The PDK used here is IHP SG13G2 with a modified .lib file: the timing, capacitance and power values were changed, while the .lef, .gds and wire RC files are unchanged. All results below are for the modified .lib, and differ from what the original PDK gives.

==> src/rtl/round_cipher_stage.sv <==
// Round-based XOR/rotate/add cipher stage with valid/ready on both sides.
// Result is {carry_flag, data}; held until the downstream stage accepts it.
module round_cipher_stage #(
    parameter int unsigned DATA_W = 16,
    parameter int unsigned KEY_W  = 5,
    parameter int unsigned ROUNDS = 4
) (
    input  logic              clk2,
    input  logic              rst,
    input  logic [KEY_W-1:0]  key_bits,
    input  logic [DATA_W-1:0] in_data,
    input  logic              in_valid,
    output logic              in_ready,
    output logic [DATA_W:0]   out_data,
    output logic              out_valid,
    input  logic              out_ready,
    output logic              busy
);

    localparam int unsigned CNT_W = 4;
    localparam int unsigned OUT_W = DATA_W + 1;
    localparam logic [CNT_W-1:0] LAST_R = CNT_W'(ROUNDS - 1);

    localparam logic [1:0] S_IDLE  = 2'd0;
    localparam logic [1:0] S_ROUND = 2'd1;
    localparam logic [1:0] S_HOLD  = 2'd2;

    logic [1:0]        state_q, state_d;
    logic [DATA_W-1:0] d_q, d_d;
    logic [KEY_W-1:0]  k_q, k_d;
    logic [CNT_W-1:0]  r_q, r_d;
    logic              carry_q, carry_d;
    logic [OUT_W-1:0]  out_data_q, out_data_d;
    logic              out_valid_q, out_valid_d;
    logic              in_ready_q, in_ready_d;
    logic              busy_q, busy_d;

    logic [DATA_W-1:0]   k16_c;
    logic [DATA_W-1:0]   t_c;
    logic [CNT_W-1:0]    rot_amt_c;
    logic [2*DATA_W-1:0] dbl_c;
    logic [DATA_W-1:0]   t2_c;
    logic [OUT_W-1:0]    s_c;

    // One cipher round on the current word; rotate via doubled-word shift.
    always_comb begin
        k16_c     = {k_q, k_q, k_q, k_q[KEY_W-1]};
        t_c       = d_q ^ k16_c;
        rot_amt_c = k_q[CNT_W-1:0] + r_q;
        dbl_c     = {t_c, t_c} << rot_amt_c;
        t2_c      = dbl_c[2*DATA_W-1:DATA_W];
        s_c       = {1'b0, t2_c} + OUT_W'(k_q) + OUT_W'(r_q);
    end

    // Next-state and registered-output logic.
    always_comb begin
        state_d     = state_q;
        d_d         = d_q;
        k_d         = k_q;
        r_d         = r_q;
        carry_d     = carry_q;
        out_data_d  = out_data_q;
        out_valid_d = out_valid_q;
        in_ready_d  = in_ready_q;
        busy_d      = busy_q;

        case (state_q)
            S_IDLE: begin
                if (in_valid) begin
                    d_d        = in_data;
                    k_d        = key_bits;
                    r_d        = '0;
                    carry_d    = 1'b0;
                    in_ready_d = 1'b0;
                    busy_d     = 1'b1;
                    state_d    = S_ROUND;
                end
            end
            S_ROUND: begin
                d_d     = s_c[DATA_W-1:0];
                carry_d = carry_q | s_c[DATA_W];
                r_d     = r_q + CNT_W'(1);
                if (r_q == LAST_R) begin
                    out_data_d  = {carry_q | s_c[DATA_W], s_c[DATA_W-1:0]};
                    out_valid_d = 1'b1;
                    state_d     = S_HOLD;
                end
            end
            S_HOLD: begin
                if (out_valid_q && out_ready) begin
                    out_valid_d = 1'b0;
                    in_ready_d  = 1'b1;
                    busy_d      = 1'b0;
                    state_d     = S_IDLE;
                end
            end
            default: begin
                out_valid_d = 1'b0;
                in_ready_d  = 1'b1;
                busy_d      = 1'b0;
                state_d     = S_IDLE;
            end
        endcase
    end

    always_ff @(posedge clk2 or negedge rst) begin
        if (!rst) begin
            state_q     <= S_IDLE;
            d_q         <= '0;
            k_q         <= '0;
            r_q         <= '0;
            carry_q     <= 1'b0;
            out_data_q  <= '0;
            out_valid_q <= 1'b0;
            in_ready_q  <= 1'b1;
            busy_q      <= 1'b0;
        end else begin
            state_q     <= state_d;
            d_q         <= d_d;
            k_q         <= k_d;
            r_q         <= r_d;
            carry_q     <= carry_d;
            out_data_q  <= out_data_d;
            out_valid_q <= out_valid_d;
            in_ready_q  <= in_ready_d;
            busy_q      <= busy_d;
        end
    end

    assign in_ready  = in_ready_q;
    assign out_data  = out_data_q;
    assign out_valid = out_valid_q;
    assign busy      = busy_q;

endmodule
==> config.mk <==
export PLATFORM = ihp-sg13g2
export DESIGN_NAME = round_cipher_stage
export DESIGN_NICKNAME = d
export VERILOG_FILES = /design/src/rtl/round_cipher_stage.sv
export SDC_FILE = /design/constraint.sdc
export NUM_CORES = 1
export LEC_CHECK = 0
export ABC_AREA = 1
export BUFFER_PORTS_ARGS = -buffer_cell sg13g2_buf_4
export CORE_ASPECT_RATIO = 1.25
export CORE_MARGIN = 35
export CORE_UTILIZATION = 51
export DETAILED_ROUTE_END_ITERATION = 16
export LIB_FILES = /design/modified/sg13g2_stdcell_typ_1p20V_25C.lib
export PLACE_DENSITY = 0.71
export SLEW_MARGIN = 20
export SYNTH_ARGS = -nofsm -noshare
export SYNTH_HDL_FRONTEND = slang
export SYNTH_SLANG_ARGS = --single-unit
==> constraint.sdc <==
create_clock -name clk2 -period 3.85 [get_ports clk2]
set_input_delay 0.385 -clock clk2 [delete_from_list [all_inputs] [get_ports clk2]]
set_output_delay 0.385 -clock clk2 [all_outputs]
set_load 0.01 [all_outputs]
==> ihp-sg13g2_excerpts/config.mk <==
# Some lines of ihp-sg13g2/config.mk
# A value set with ?= is a default, which the design's own settings replace.
export DONT_USE_CELLS += \
sg13g2_lgcp_1 \
sg13g2_sighold \
sg13g2_slgcp_1 \
sg13g2_dfrbp_2
export CORE_MARGIN ?= 17.5
export PLACE_DENSITY ?= 0.65
export MIN_ROUTING_LAYER    ?= Metal2
export MAX_ROUTING_LAYER    ?= Metal5
==> ihp-sg13g2_excerpts/tech.lef <==
# Some lines of ihp-sg13g2/lef/sg13g2_tech.lef
LAYER Metal2
  TYPE ROUTING ;
  DIRECTION VERTICAL ;
  PITCH 0.48 ;
  WIDTH 0.20 ;
END Metal2
LAYER Metal3
  TYPE ROUTING ;
  DIRECTION HORIZONTAL ;
  PITCH 0.42 ;
  WIDTH 0.20 ;
END Metal3
LAYER Metal4
  TYPE ROUTING ;
  DIRECTION VERTICAL ;
  PITCH 0.48 ;
  WIDTH 0.20 ;
END Metal4
LAYER Metal5
  TYPE ROUTING ;
  DIRECTION HORIZONTAL ;
  PITCH 0.42 ;
  WIDTH 0.20 ;
END Metal5
# Some lines of ihp-sg13g2/lef/sg13g2_stdcell.lef
SITE CoreSite
  CLASS CORE ;
  SIZE 0.48 BY 3.78 ;
END CoreSite
==> ihp-sg13g2_excerpts/setRC.tcl <==
# Some lines of ihp-sg13g2/setRC.tcl
# kohm/um and pF/um, for estimates until the routed wires are extracted.
set_layer_rc -layer Metal2 -resistance 2.53519E-03 -capacitance 1.69121E-04
set_layer_rc -layer Metal3 -resistance 1.54329E-03 -capacitance 1.82832E-04
set_layer_rc -layer Metal4 -resistance 6.31424E-04 -capacitance 1.66454E-04
set_layer_rc -layer Metal5 -resistance 6.84051E-04 -capacitance 8.57431E-05
set_wire_rc -signal -resistance 2.07259E-03 -capacitance 1.73072E-04
set_wire_rc -clock -resistance 2.48603E-03 -capacitance 1.44812E-04
==> ihp-sg13g2_excerpts/modified/cells.lib <==
/* Modified .lib (not the original IHP SG13G2 values) */
/* Excerpt of the modified library that the flow read. It holds, for a selection of cell families,
   the type with the most total area after synthesis of run 1. It also covers part of the worst
   setup path after synthesis of run 1. Some of that path's arcs have their delay table, with only
   the index points near the path's slews and loads. Where several tables fit an arc's edges, the
   slowest sets its delay; tables that set no delay on this path are left out. The other tables are
   samples, cut to their first index points. Everything else is left out. */
/* /design/modified/sg13g2_stdcell_typ_1p20V_25C.lib (modified) */
library (sg13g2_stdcell_typ_1p20V_25C) {
  delay_model : table_lookup;
  capacitive_load_unit (1,pf);
  leakage_power_unit : "1pW";
  time_unit : "1ns";
  voltage_unit : "1V";
  input_threshold_pct_fall : 50;
  input_threshold_pct_rise : 50;
  nom_voltage : 1.2;
  output_threshold_pct_fall : 50;
  output_threshold_pct_rise : 50;
  slew_lower_threshold_pct_fall : 20;
  slew_lower_threshold_pct_rise : 20;
  slew_upper_threshold_pct_fall : 80;
  slew_upper_threshold_pct_rise : 80;
  power_lut_template (POWER_7x7ds1) {
    variable_1 : input_transition_time;
    variable_2 : total_output_net_capacitance;
  }
  lu_table_template (TIMING_DELAY_7x7ds1) {
    variable_1 : input_net_transition;
    variable_2 : total_output_net_capacitance;
  }
  power_lut_template (passive_POWER_7x1ds1) {
    variable_1 : input_transition_time;
  }
  cell (sg13g2_a21oi_1) {
    area : 9.072;
    cell_leakage_power : 168.281;
    pin (Y) {
      direction : "output";
      function : "!((A1*A2)+B1)";
      internal_power () {
        related_pin : "B1";
        rise_power (POWER_7x7ds1) {
          index_1 ("0.0186, 0.0966");
          index_2 ("0.001, 0.0234");
          values ( \
            "0.00116853, 0.00140168", \
            "0.00113756, 0.00127201" \
          );
        }
      }
    }
    pin (A1) {
      direction : "input";
      capacitance : 0.00232072;
    }
    pin (A2) {
      direction : "input";
      capacitance : 0.00234811;
    }
    pin (B1) {
      direction : "input";
      capacitance : 0.00221628;
    }
  }
  cell (sg13g2_a21oi_2) {
    area : 14.5152;
    pin (Y) {
      direction : "output";
      function : "!((A1*A2)+B1)";
      timing () {
        related_pin : "A2";
        timing_sense : negative_unate;
        timing_type : combinational;
        cell_fall (TIMING_DELAY_7x7ds1) {
          index_1 ("0.0966, 0.174");
          index_2 ("0.001, 0.0468");
          values ( \
            "0.0728225, 0.185831", \
            "0.0918348, 0.220035" \
          );
        }
      }
    }
    pin (A1) {
      direction : "input";
      capacitance : 0.00447604;
    }
    pin (A2) {
      direction : "input";
      capacitance : 0.00468182;
    }
    pin (B1) {
      direction : "input";
      capacitance : 0.00434288;
    }
  }
  cell (sg13g2_buf_8) {
    area : 23.5872;
    cell_leakage_power : 623.421;
    pin (X) {
      direction : "output";
      function : "A";
      timing () {
        related_pin : "A";
        timing_sense : positive_unate;
        timing_type : combinational;
        cell_fall (TIMING_DELAY_7x7ds1) {
          index_1 ("0.0186, 0.0966, 0.174");
          index_2 ("0.001, 0.1872, 0.312");
          values ( \
            "0.105278, 0.214735, 0.274384", \
            "0.167331, 0.278808, 0.338557", \
            "0.208645, 0.323736, 0.38351" \
          );
        }
      }
    }
    pin (A) {
      direction : "input";
      capacitance : 0.00805183;
    }
  }
  cell (sg13g2_dfrbpq_1) {
    area : 48.9888;
    cell_leakage_power : 484.99;
    pin (Q) {
      direction : "output";
      function : "IQ";
      timing () {
        related_pin : "CLK";
        timing_sense : non_unate;
        timing_type : rising_edge;
        cell_rise (TIMING_DELAY_7x7ds1) {
          index_1 ("0.0186, 0.0966");
          index_2 ("0.001, 0.0234, 0.039");
          values ( \
            "0.181322, 0.257005, 0.307252", \
            "0.224904, 0.301254, 0.351635" \
          );
        }
      }
    }
    pin (CLK) {
      direction : "input";
      capacitance : 0.00318513;
      internal_power () {
        rise_power (passive_POWER_7x1ds1) {
          index_1 ("0.0186, 0.0966, 0.174");
          values ( \
            "0.00983165, 0.00948784, 0.00951134" \
          );
        }
      }
    }
    pin (D) {
      direction : "input";
      capacitance : 0.00163256;
    }
    pin (RESET_B) {
      direction : "input";
      capacitance : 0.00584966;
    }
    ff (IQ,IQN) {
      clear : "RESET_B'";
      clocked_on : "CLK";
      next_state : "D";
    }
  }
  cell (sg13g2_inv_1) {
    area : 5.4432;
    cell_leakage_power : 58.593;
    pin (Y) {
      direction : "output";
      function : "!(A)";
      timing () {
        related_pin : "A";
        timing_sense : negative_unate;
        timing_type : combinational;
        cell_rise (TIMING_DELAY_7x7ds1) {
          index_1 ("0.0186, 0.0966");
          index_2 ("0.001, 0.0234");
          values ( \
            "0.0368108, 0.151965", \
            "0.0713018, 0.228008" \
          );
        }
      }
    }
    pin (A) {
      direction : "input";
      capacitance : 0.00306817;
    }
  }
  cell (sg13g2_mux2_1) {
    area : 18.144;
    cell_leakage_power : 280.826;
    pin (X) {
      direction : "output";
      function : "(!S*A0)+(S*A1)";
      timing () {
        related_pin : "A0";
        timing_sense : positive_unate;
        timing_type : combinational;
        cell_rise (TIMING_DELAY_7x7ds1) {
          index_1 ("0.0186, 0.0966");
          index_2 ("0.001, 0.0234");
          values ( \
            "0.100314, 0.189982", \
            "0.145406, 0.235497" \
          );
        }
      }
    }
    pin (A0) {
      direction : "input";
      capacitance : 0.00266933;
    }
    pin (A1) {
      direction : "input";
      capacitance : 0.00276923;
    }
    pin (S) {
      direction : "input";
      capacitance : 0.0048483;
    }
  }
  cell (sg13g2_nand2_1) {
    area : 7.2576;
    cell_leakage_power : 80.4331;
    pin (Y) {
      direction : "output";
      function : "!(A*B)";
      timing () {
        related_pin : "A";
        timing_sense : negative_unate;
        timing_type : combinational;
        cell_fall (TIMING_DELAY_7x7ds1) {
          index_1 ("0.0186, 0.0966, 0.174");
          index_2 ("0.001, 0.0234, 0.039");
          values ( \
            "0.0322598, 0.132832, 0.201035", \
            "0.0566364, 0.177191, 0.246289", \
            "0.0703768, 0.215282, 0.289103" \
          );
        }
      }
      internal_power () {
        related_pin : "B";
        rise_power (POWER_7x7ds1) {
          index_1 ("0.0186, 0.0966");
          index_2 ("0.001, 0.0234, 0.039");
          values ( \
            "0.00145779, 0.00156805, 0.00154961", \
            "0.00134379, 0.00146632, 0.0014702" \
          );
        }
      }
    }
    pin (A) {
      direction : "input";
      capacitance : 0.00308795;
    }
    pin (B) {
      direction : "input";
      capacitance : 0.00318659;
    }
  }
  cell (sg13g2_nor2_1) {
    area : 7.2576;
    cell_leakage_power : 104.484;
    pin (Y) {
      direction : "output";
      function : "!(A+B)";
    }
    pin (A) {
      direction : "input";
      capacitance : 0.00294946;
    }
    pin (B) {
      direction : "input";
      capacitance : 0.00283149;
    }
  }
  cell (sg13g2_nor3_2) {
    area : 16.3296;
    pin (Y) {
      direction : "output";
      function : "!(A+B+C)";
      timing () {
        related_pin : "C";
        timing_sense : negative_unate;
        timing_type : combinational;
        cell_rise (TIMING_DELAY_7x7ds1) {
          index_1 ("0.0186, 0.0966, 0.174, 0.3294");
          index_2 ("0.001, 0.0468");
          values ( \
            "0.0476868, 0.261132", \
            "0.0716132, 0.291324", \
            "0.0863048, 0.322851", \
            "0.10649, 0.383992" \
          );
        }
      }
    }
    pin (A) {
      direction : "input";
      capacitance : 0.0055869;
    }
    pin (B) {
      direction : "input";
      capacitance : 0.00557925;
    }
    pin (C) {
      direction : "input";
      capacitance : 0.00540469;
    }
  }
  cell (sg13g2_o21ai_1) {
    area : 9.072;
    cell_leakage_power : 121.574;
    pin (Y) {
      direction : "output";
      function : "!((A1+A2)*B1)";
      timing () {
        related_pin : "B1";
        timing_sense : negative_unate;
        timing_type : combinational;
        when : "(!A1 * A2)";
        cell_rise (TIMING_DELAY_7x7ds1) {
          index_1 ("0.0186, 0.0966, 0.174");
          index_2 ("0.001, 0.0234");
          values ( \
            "0.0356474, 0.141254", \
            "0.0679891, 0.200268", \
            "0.0850167, 0.249492" \
          );
        }
      }
    }
    pin (A1) {
      direction : "input";
      capacitance : 0.00293325;
    }
    pin (A2) {
      direction : "input";
      capacitance : 0.00290632;
    }
    pin (B1) {
      direction : "input";
      capacitance : 0.00279238;
    }
  }
  cell (sg13g2_xnor2_1) {
    area : 14.5152;
    cell_leakage_power : 163.604;
    pin (Y) {
      direction : "output";
      function : "!(A^B)";
      timing () {
        related_pin : "B";
        timing_sense : positive_unate;
        timing_type : combinational;
        when : "A";
        cell_fall (TIMING_DELAY_7x7ds1) {
          index_1 ("0.0186, 0.0966, 0.174");
          index_2 ("0.001, 0.0234");
          values ( \
            "0.0863279, 0.195828", \
            "0.12475, 0.237145", \
            "0.149698, 0.263482" \
          );
        }
      }
    }
    pin (A) {
      direction : "input";
      capacitance : 0.00489096;
    }
    pin (B) {
      direction : "input";
      capacitance : 0.00442683;
    }
  }
}
# results with the modified .lib
After elaboration in Yosys (flattened, before gate mapping)
Cells that the tools add are included.
Widths: inputs -> output; s select.

cells by class
  $add $sub $neg = 4
  equal/unequal tests = 6
  shift-type cells = 1
  multiplexer cells = 17
  bitwise logic cells = 4
  reduce and logical (&&, ||, !) cells = 9

operators with widths
  cell                 count
  $pmux 16 s2          1
  $shl 32x4->32        1
  $add 16x5->17        1
  $add 17x4->17        1
  $mux 16              1
  $xor 16x16->16       1
  $pmux 1 s3           3
  $reduce_and 3->1     3
  $pmux 4 s2           1
  $mux 2               3
  $ne 2x2->1 const B   3
  $pmux 2 s3           1
  $reduce_and 2->1     3
  $mux 1               5
  $add 4x1->4 const B  1
  $add 4x4->4          1
  $eq 4x2->1 const B   1
  $mux 4               1
  $eq 2x1->1 const B   1
  $eq 2x2->1 const B   1
  $logic_not 2->1      1
  $not 1->1            2
  $pmux 1 s2           1
  $reduce_bool 2->1    1
  other kinds (2)      2

word-level totals
  bits in registers = 48
  input bits = 25
  output and inout port bits = 20
  logic and storage cells = 50

Logic depth before layout (Yosys ltp)
Gate-level depths: netlist of run 1.

  depth after elaboration = 6
  mapped depth = 28
  gate-level depth less buffers = 27

Worst setup path before layout of run 1
Ideal clock, no wire load.

  path kind = register to register
  from = register k_q[0]
  to = register out_data_q[14] (netlist: out_data[14])
  arrival time = 2692 ps
  slack = 994 ps
  cell stages (with the launch flop) = 26
  path buffers = 3
  period minus slack after synthesis = 2856 ps
  cells stage by stage = dfrbpq_1 buf_8 nor2b_2 a21oi_2 xnor2_1 buf_8 buf_8 nand2_1 nand3_1 nand2_2 a21oi_1 nor2_1 a21oi_2 nor2b_2 nor2b_1 nor2b_2 nor2b_2 nor2b_2 nor2b_2 nor3_2 nand4_1 nor3_2 nand2_1 xnor2_1 nand2_1 o21ai_1

between the ends
  cells in the longest elaborated chain, start to end = 4
  elaborated cells between the ends (all ways) = 5
  those cells by class = 3 x add/sub; 1 x shift; 1 x bitwise

ends and longest elaborated chain
  what                                           RTL line  RTL
  start: declaration                             30        logic [KEY_W-1:0] k_q, k_d;
  start signal: assignment                       120       k_q <= k_d;
  $add 4x4->4 or $xor 16x16->16 (tied branches)  49, 48
  $shl 32x4->32                                  50        dbl_c = {t_c, t_c} << rot_amt_c;
  $add 16x5->17 (*)                              52        s_c = {1'b0, t2_c} + OUT_W'(k_q) + OUT_W'(r_q);
  $add 17x4->17 (*)                              52
  end signal: assignment                         123       out_data_q <= out_data_d;
  end: declaration                               33        logic [OUT_W-1:0] out_data_q, out_data_d;

Every way passes the cells marked *; elsewhere a longest branch is shown, timed or not.
A chain may end at the register's enable or synchronous reset.

Worst setup path after layout of run 1
Ends and elaborated chain as after synthesis.

Use of the excerpt's cells after synthesis of run 1
instances and area
  cell                           count  area (µm²)
  dfrbpq_1                       48     2351.5
  nand2_1                        142    1030.6
  a21oi_1                        57     517.1
  xnor2_1                        26     377.4
  buf_8                          13     306.6
  nor2_1                         39     283.0
  o21ai_1                        22     199.6
  inv_1                          36     196.0
  mux2_1                         6      108.9
  a21oi_2                        5      72.6
  nor3_2                         2      32.7
  types not in the excerpt (18)  123    1304.3
  total                          519    6780.1

Slew, load and delay along the worst setup path after synthesis of run 1
Ideal clock, no wire load.

start of the path
  path kind = register to register
  clock arrival at the launching flip-flop = 0.0000 ns

arcs
  cell              arc     edges       input transition (ns)  fanout  load capacitance (pF)  arc delay (ns)
  dfrbpq_1          CLK->Q  rise->rise  0.0000                 1       0.0082                 0.1952
  buf_8             A->X    rise->rise  0.0519                 8       0.0352                 0.1428
  nor2b_2           B_N->Y  rise->rise  0.0540                 5       0.0259                 0.1744
  a21oi_2           A2->Y   rise->fall  0.1316                 4       0.0142                 0.1160
  xnor2_1           B->Y    fall->fall  0.0756                 1       0.0079                 0.1489
  buf_8             A->X    fall->fall  0.0832                 7       0.0291                 0.1734
  buf_8             A->X    fall->fall  0.0476                 10      0.0273                 0.1439
  nand2_1           B->Y    fall->rise  0.0446                 2       0.0067                 0.0564
  nand3_1           B->Y    rise->fall  0.0482                 1       0.0059                 0.0997
  nand2_2           B->Y    fall->rise  0.0824                 2       0.0067                 0.0584
  a21oi_1           A1->Y   rise->fall  0.0420                 2       0.0079                 0.0834
  nor2_1            A->Y    fall->rise  0.0732                 2       0.0094                 0.1126
  [... 2 more ...]  -       -           -                      -       -                      -
  nor2b_1           A->Y    rise->fall  0.0405                 2       0.0098                 0.0523
  nor2b_2           A->Y    fall->rise  0.0457                 1       0.0056                 0.0538
  nor2b_2           A->Y    rise->fall  0.0476                 2       0.0098                 0.0411
  nor2b_2           A->Y    fall->rise  0.0348                 1       0.0056                 0.0506
  nor2b_2           A->Y    rise->fall  0.0456                 3       0.0124                 0.0443
  nor3_2            C->Y    fall->rise  0.0394                 3       0.0092                 0.0928
  nand4_1           A->Y    rise->fall  0.1034                 4       0.0130                 0.1985
  nor3_2            C->Y    fall->rise  0.1954                 5       0.0147                 0.1615
  nand2_1           A->Y    rise->fall  0.1536                 2       0.0075                 0.1068
  xnor2_1           B->Y    fall->rise  0.0822                 2       0.0063                 0.1235
  nand2_1           A->Y    rise->fall  0.1083                 1       0.0027                 0.0682
  o21ai_1           B1->Y   fall->rise  0.0480                 1       0.0016                 0.0510

end of the path
  arrival time = 2.6922 ns
  required time = 3.6866 ns
  slack = 0.9943 ns

# results with the modified .lib
==> impl_results.md, run 1 <==
- First-pass GRT wire length: 22.87 mm
- Slew @ Worst Pin: 430.0 ps
- RSZ-0062 raised after global routing: no
- Clk pin slew, worst setup/hold paths: 80 ps
- Max-fanout violation count: 0
- Final Critical Period: 3578 ps
- Clock buffer count from CTS: 9
- CP Data Required Time: 4110 ps
- Setup TNS: 0 ps
- Largest cells by area after synthesis: dfrbpq_1 (35%), nand2_1 (15%), a21oi_1 (7.6%)
- Flop2flop setup slack: 270 ps
- Post-Route WL: 14.84 mm
- Worst relative slew slack: 82.85%
- Worst clock skew: 8.554 ps
- CP Capture Type: register
- Max H-tree Level: 3
- Metal3 WL: 6.161 mm
- Detail Route Antenna Nets: 0
- Finish-stage setup viols: 0
- Mean post-synth cell area: 13.06 um^2
- Largest net degree at the start of global routing: 9
- Metal2 Wirelength: 7.802 mm
- Initial antenna violation count: 0
- CP Launch Type: register
- Post-Syn Area: 6780 um^2
- Compound-Gate Fraction of Synth Area: 15.76%
- Min-delay src: key_bits[1]
- Setup Crit Path Kind: register to register
- Fmax: 0.2795 GHz
- Port Buffers: 44
- Largest family of logic cells by synthesized area: simple AND/OR/NAND/NOR gates
- Die W: 173.1 um
- Critical R2R Launch: k_q[0]
- Main synth FF type: dfrbpq_1
- P&R area growth vs syn: 10.84%
- Nets: 623
- DR iter-0 viols: 211
- Routed WL per cell: 24.89 um
- Starting Density: 52.92%
- Residual DRC: 0
- Mux contribution to synthesized area: 1.606%
- Hold Vio Cnt, Final: 0
- Simple-gate share of the synthesized area: 30.59%
- CTS Hold Bufs: 0
- Number of antenna diodes: 0
- FF-to-FF End: out_data[14]
- Die Y-Extent: 198.9 um
- Routability cong.: 0.5079
- Max Fanout on Critical Path: 8
- Largest area contributor in the netlist: dfrbpq_1
- YS warnings: 1
- Layout cell share with drive strength beyond 1: 17.11%
- Vias: 3,636
- Min-Delay Path Depth: 3
- Cell variety after synth: 29
- Max clock buf depth: 2
- Clk root buf: buf_4
- Later-pin clock latency in the skew report: 420 ps
- Final Cycle Share: 92.94%
- Worst reg2reg path depth: 26
- Post-Synthesis Net Count: 544
- # rows: 33
- Detail Placement HPWL: 12.37 mm
- Routed wl Metal4: 871 um
- Worst EP arrival: 3840 ps
- Worst Hold Class: input port to register
- Total iterations of the first detailed-routing run: 4
- Post-synth top cells: nand2_1 (142), a21oi_1 (57), dfrbpq_1 (48)
- Die area: 34,440 um^2
- Core ar.: 12,810 um^2
- Sequential area share after synthesis: 34.68%
- All-Layer GR Usage: 5.730%
- Hold EP: k_q[1]
- Total I/O pin count: 45
- Highest Signal Layer: Metal4
- Yosys top cell area share: 34.68%
- Clock Sinks: 48
- Vias per Instance: 6.101
- Synthesized instance count: 519
- Most frequent cell after synthesis: nand2_1
- CTS tree: built
- Xor/xnor share of the synthesized area: 7.707%
- Max-cap violation count: 0
- # Taps: 0
- Fin. max-slew vios: 0
- Overflow after GRT: 0
- Outcome: complete, no violations
- Flops & latches, synth: 48
- Vias in the first global route: 3,552
## metrics by stage
stage / utilization (%) / cells / setup slack, ps / hold slack [ps] / area [um^2]
after floorplan: - / 519 / 994.3 / 319.3 / 6780
after global placement: 56.83 / 574 / 430.3 / 327.0 / 7281
after detailed placement: 56.83 / 574 / 227.8 / 329.0 / 7281
after CTS: 57.84 / 583 / 143.2 / 154.5 / 7412
after global routing: 58.65 / 596 / 8.182 / 135.4 / 7515
final: 58.65 / 596 / 271.9 / 185.4 / 7515
## cells by family (layout without fill, tap and decap cells)
kind of cell,count (synthesis),after routing
AOI/OAI and AO/OA,107,107
xor gates and xnor gates,36,36
DFF,48,48
buffers and inverters,68,145
and+or+nand+nor,254,254
muxes,6,6
## state kept, by name, summed over array words and instances, names as in the netlist
name	cells
busy	1
carry_q	1
d_q	16
in_ready	1
k_q	5
out_data	17
out_valid	1
r_q	4
state_q	2
## cell usage in the layout (no fill, tap or decap), types with 2 or more instances in the layout
| cell type | count |
|---|---|
| a21o_1 | 14 |
| a21oi_1 | 57 |
| a21oi_2 | 5 |
| a22oi_1 | 8 |
| buf_1 | 44 |
| buf_2 | 5 |
| buf_4 | 53 |
| dfrbpq_1 | 47 |
| inv_1 | 36 |
| inv_2 | 5 |
| inv_4 | 2 |
| mux2_1 | 6 |
| nand2_1 | 142 |
| nand2_2 | 20 |
| nand2b_1 | 5 |
| nand3_1 | 21 |
| nand3b_1 | 3 |
| nand4_1 | 2 |
| nor2_1 | 39 |
| nor2b_1 | 9 |
| nor2b_2 | 7 |
| nor3_1 | 2 |
| nor3_2 | 2 |
| o21ai_1 | 22 |
| xnor2_1 | 26 |
| xor2_1 | 10 |
## routing by layer
metal | GRT usage (%) | vias up
Metal1 | - | 1863
Metal3 | 8.455 | 140
Metal5 | 0 | -
Metal2 | 15.13 | 1633
Metal4 | 0.1413 | 0
## critical path, cell delays in order, from the launching register on
cell and delay (ps):
dfrbpq_1 360, xor2_1 390, buf_1 310, nand2_1 140
nand2_1 90, nand2_1 70, nand2_1 110, nand2_2 70
nand3_1 60, nand2_1 80, nand2_1 50, nand2_1 90
nor2_1 120, a21oi_2 100, nor2b_2 60, nor2b_1 60
nor2b_2 60, nor2b_2 50, nor2b_2 60, nor2b_2 60
nor3_2 110, nand4_1 250, nor3_2 200, nand2_1 130
xnor2_1 180, nand2_1 100, o21ai_1 70
## how the worst max path moves through the flow
stage	slack, ps	to	cells after the start	startpoint
floorplan	990	out_data[14]	25	k_q[0]
global placement	430	carry_q	22	k_q[1]
detailed placement	230	d_q[14]	22	k_q[0]
CTS	140	out_data[14]	22	k_q[0]
global route	8	out_data[14]	26	k_q[0]
finish	270	out_data[14]	26	k_q[0]
## area by class of cell
class / count / area [um^2]
repair buffers: 93 / 1003
inverters: 43 / 254.0
fillers: 748 / 5298
multi-input cells: 403 / 3774
flip-flops and latches: 48 / 2353
clock buffers: 9 / 130.6
## what timing repair did
item	in CTS	in global routing
setup buffers	0	13
resized for setup	0	5
endpoints found under the hold margin	0	0
setup endpoints to repair	0	8
Power of run 1 is not shown: default switching activity piles up to over one toggle a cycle in this logic, so the estimate is an artifact.
==> inputs of run 2 (changes only) <==
ABC_AREA = not set   (was 1)
# results with the modified .lib
==> run 2 against run 1 <==
  * Flip-flop and latch count is the same
  * Global-route usage is 0.49 points higher
  * Via count up 8.4%
  * Design area grew 9.5%
  * Synthesized area grew 7.1%
  * Non-clock buffer count grew 23
  * Worst setup slack got worse by 170 ps
  * Synthesized cell count down 8.5%
  * Critical path type unchanged
==> impl_results.md, run 2 <==
- Outcome: complete, no violations
- YS warnings: 1 (unchanged)
- CTS Hold Bufs: 0 (unchanged)
- Layout cell share with drive strength beyond 1: 14.03% (-3.1 points)
- Largest net degree at the start of global routing: 9 (unchanged)
- Routed WL per cell: 30.62 um (+23%)
- Max reg flops: 17 (unchanged)
- Routability cong.: 0.5118 (+0.77%)
- Residual DRC: 0 (unchanged)
- Die Y-Extent: 203.4 um (+2.3%)
- Initial antenna violation count: 0 (unchanged)
- All-Layer GR Usage: 6.218% (+0.49 points)
- Detail Placement HPWL: 14.36 mm (+16%)
- Post-Syn Area: 7263 um^2 (+7.1%)
- Yosys top cell area share: 32.38% (-2.3 points)
- Die W: 176.7 um (+2.1%)
- Final instance area: 8228 um^2 (+9.5%)
- Area of the multi-input gates: 4364 um^2 (+16%)
- Core ar.: 13,700 um^2 (+6.9%)
- Worst path cell trace: buf_2 -> xnor2_1 -> buf_2 -> buf_1 -> a21oi_1 -> mux4_1 -> mux2_1 -> a221oi_1 -> buf_1 -> buf_1 -> buf_1 -> buf_1 -> buf_1 -> buf_1 -> a221oi_1 -> xor2_1 -> a22oi_1 -> o21ai_1
- Clk root buf: buf_4
- Flops & latches, synth: 48 (unchanged)
- Final WS setup: 102.0 ps (-170.0 ps)
- Max stage delay on crit path: 320 ps (-70 ps)
- Cell mode on critical path: buf_1
- Placed cell count: 534 (-7.0%)
- Port Buffers: 44 (unchanged)
- Commonest non-fill, non-tap cell in the layout: buf_4
- DR iter-0 viols: 242 (+15%)
- Max-cap violation count: 0 (unchanged)
- Fin. max-slew vios: 0 (unchanged)
- Finish-stage setup viols: 0 (unchanged)
- Overflow after GRT: 0 (unchanged)
- Slew @ Worst Pin: 511.8 ps (+81.74 ps)
- Clk pin slew, worst setup/hold paths: 80 ps (about the same)
- Die area: 35,950 um^2 (+4.4%)
- Nets: 590 (-5.3%)
- Post-Layout Cell Count: 563 (-5.5%)
- Vias per Instance: 7.000 (+15%)
- Most frequent cells in the layout: buf_4 (54), buf_1 (53), nand2_1 (52), o21ai_1 (52), dfrbpq_1 (46)
- Critical R2R Launch: k_q[0]
- Highest Signal Layer: Metal5
- Max clock buf depth: 2 (unchanged)
- Setup Crit Path Kind: register to register
- Total iterations of the first detailed-routing run: 4 (unchanged)
- Post-synth top cells: nand2_1 (52), o21ai_1 (52), dfrbpq_1 (48)
- Mean post-synth cell area: 15.29 um^2 (+17%)
- Placed instance area: 7873 um^2 (+8.1%)
- Register area: 2355 um^2 (about the same)
- Final Critical Period: 3748 ps (+170.0 ps)
- Final Cycle Share: 97.35% (+4.4 points)
- Main synth FF type: dfrbpq_1
- Worst path slowest cell: mux4_1
- Fmax: 0.2668 GHz (-4.5%)
- Sequential area share after synthesis: 32.38% (-2.3 points)
- CP Capture Type: register
- Starting Density: 53.03% (+0.12 points)
- Worst slack at placement: -85.52 ps (-313.3 ps)
- Cell variety after synth: 32 (+10%)
- Vias: 3,941 (+8.4%)
- Synthesized instance count: 475 (-8.5%)
- Worst relative slew slack: 79.59% (-3.3 points)
- CP Launch Type: register
- Critical Path Start: k_q[0]
- Hold Vio Cnt, Final: 0 (unchanged)
- Worst Hold Class: input port to register
- Worst clock skew: 8.015 ps (-0.5382 ps)
- Metal3 WL: 7.318 mm (+19%)
- CTS tree: built
- Max-fanout violation count: 0 (unchanged)
- Routed wl Metal4: 1.408 mm (+62%)
- Max H-tree Level: 3 (unchanged)
- Detail Route Antenna Nets: 0 (unchanged)
- Later-pin clock latency in the skew report: 410 ps (about the same)
- Fill count: 757 (+1.2%)
- Clock buffer count from CTS: 9 (unchanged)
- Largest cells by area after synthesis: dfrbpq_1 (32%), mux4_1 (10%), mux2_1 (6.5%)
- P&R area growth vs syn: 13.29%
- Vias in the first global route: 3,681 (+3.6%)
- First-pass GRT wire length: 25.57 mm (+12%)
- Max Fanout on Critical Path: 7 (-1)
- Total I/O pin count: 45 (unchanged)
- Number of antenna diodes: 0 (unchanged)
- Worst EP arrival: 4000 ps (+160 ps)
- Clock Sinks: 48 (unchanged)
- Min-delay src: key_bits[0]
- Post-Synthesis Net Count: 500 (-8.1%)
- Metal2 Wirelength: 8.467 mm (+8.5%)
- Post-Route WL: 17.24 mm (+16%)
- # Taps: 0 (unchanged)
- CP Data Required Time: 4100 ps (about the same)
- # rows: 34 (+3.0%)
- Largest area contributor in the netlist: dfrbpq_1
-- run 2: cell count changes after synthesis, sizes merged, moves of 10 or more --
cell    change
mux4       +19
buf        +12
a221oi     +11
mux2       +20
a22oi      +10
a21oi      -27
nand2     -110
o21ai      +30
inv        -20
nand3      -15
-- run 2: layout make-up --
class / instances / share of cell area (%)
Multi-Input combinational cell: 367 / 53.03
Sequential cell: 48 / 28.62
Timing Repair Buffer: 116 / 15.13
Inverter: 23 / 1.632
Clock buffer: 9 / 1.588
-- run 2: path summary, 6_finish.rpt --
kind / end / depth (start not counted) / slack (ps)
worst max-delay path: d_q[2] / 18 / 100
worst min-delay path: k_q[0] / 3 / 180
worst max register to register: d_q[2] / 18 / 100
worst min register to register: carry_q / 2 / 340
max in group asynchronous: d_q[2] / 3 / 2500
min in group asynchronous: out_data[0] / 1 / 250
-- run 2: logic make-up (layout without fill, tap and decap cells) --
kind of cell	after synthesis	in the layout	share of synthesized area, %
AOI/OAI and AO/OA	130	130	18.23
muxes	45	45	16.46
xor gates and xnor gates	42	42	8.394
buffers and inverters	60	148	7.570
DFF	48	48	32.38
and+or+nand+nor	150	150	16.96
-- run 2: repair_timing --
action | CTS | global route
setup buffers | 4 | 16
endpoints found under the setup margin | 14 | 21
gates resized for setup | 1 | 21
pin swaps | 3 | 10
-- run 2: critical path: cells and delay by family (launching register included) --
kind	cells	cell delay [ps]
compound gates	5	820
xor+xnor	2	450
buf+inv	9	1500
flops	1	280
mux	2	540
-- run 2: per-stage QoR --
stage / setup TNS, ps / hold slack [ps] / util [%]
floorplan: 0 / 296.6 / -
global placement: 0 / 306.8 / 57.49
detailed placement: -690.1 / 313.5 / 57.49
CTS: 0 / 163.1 / 58.68
global route: -98.82 / 141.8 / 60.08
finish: 0 / 184.9 / 60.08
-- run 2: per-layer routing --
layer / up-vias / GRT usage [%]
Metal5: - / 0
Metal4: 8 / 0.3849
Metal3: 214 / 9.799
Metal2: 1817 / 15.24
Metal1: 1902 / -
Power of run 2 is left out for the same reason.
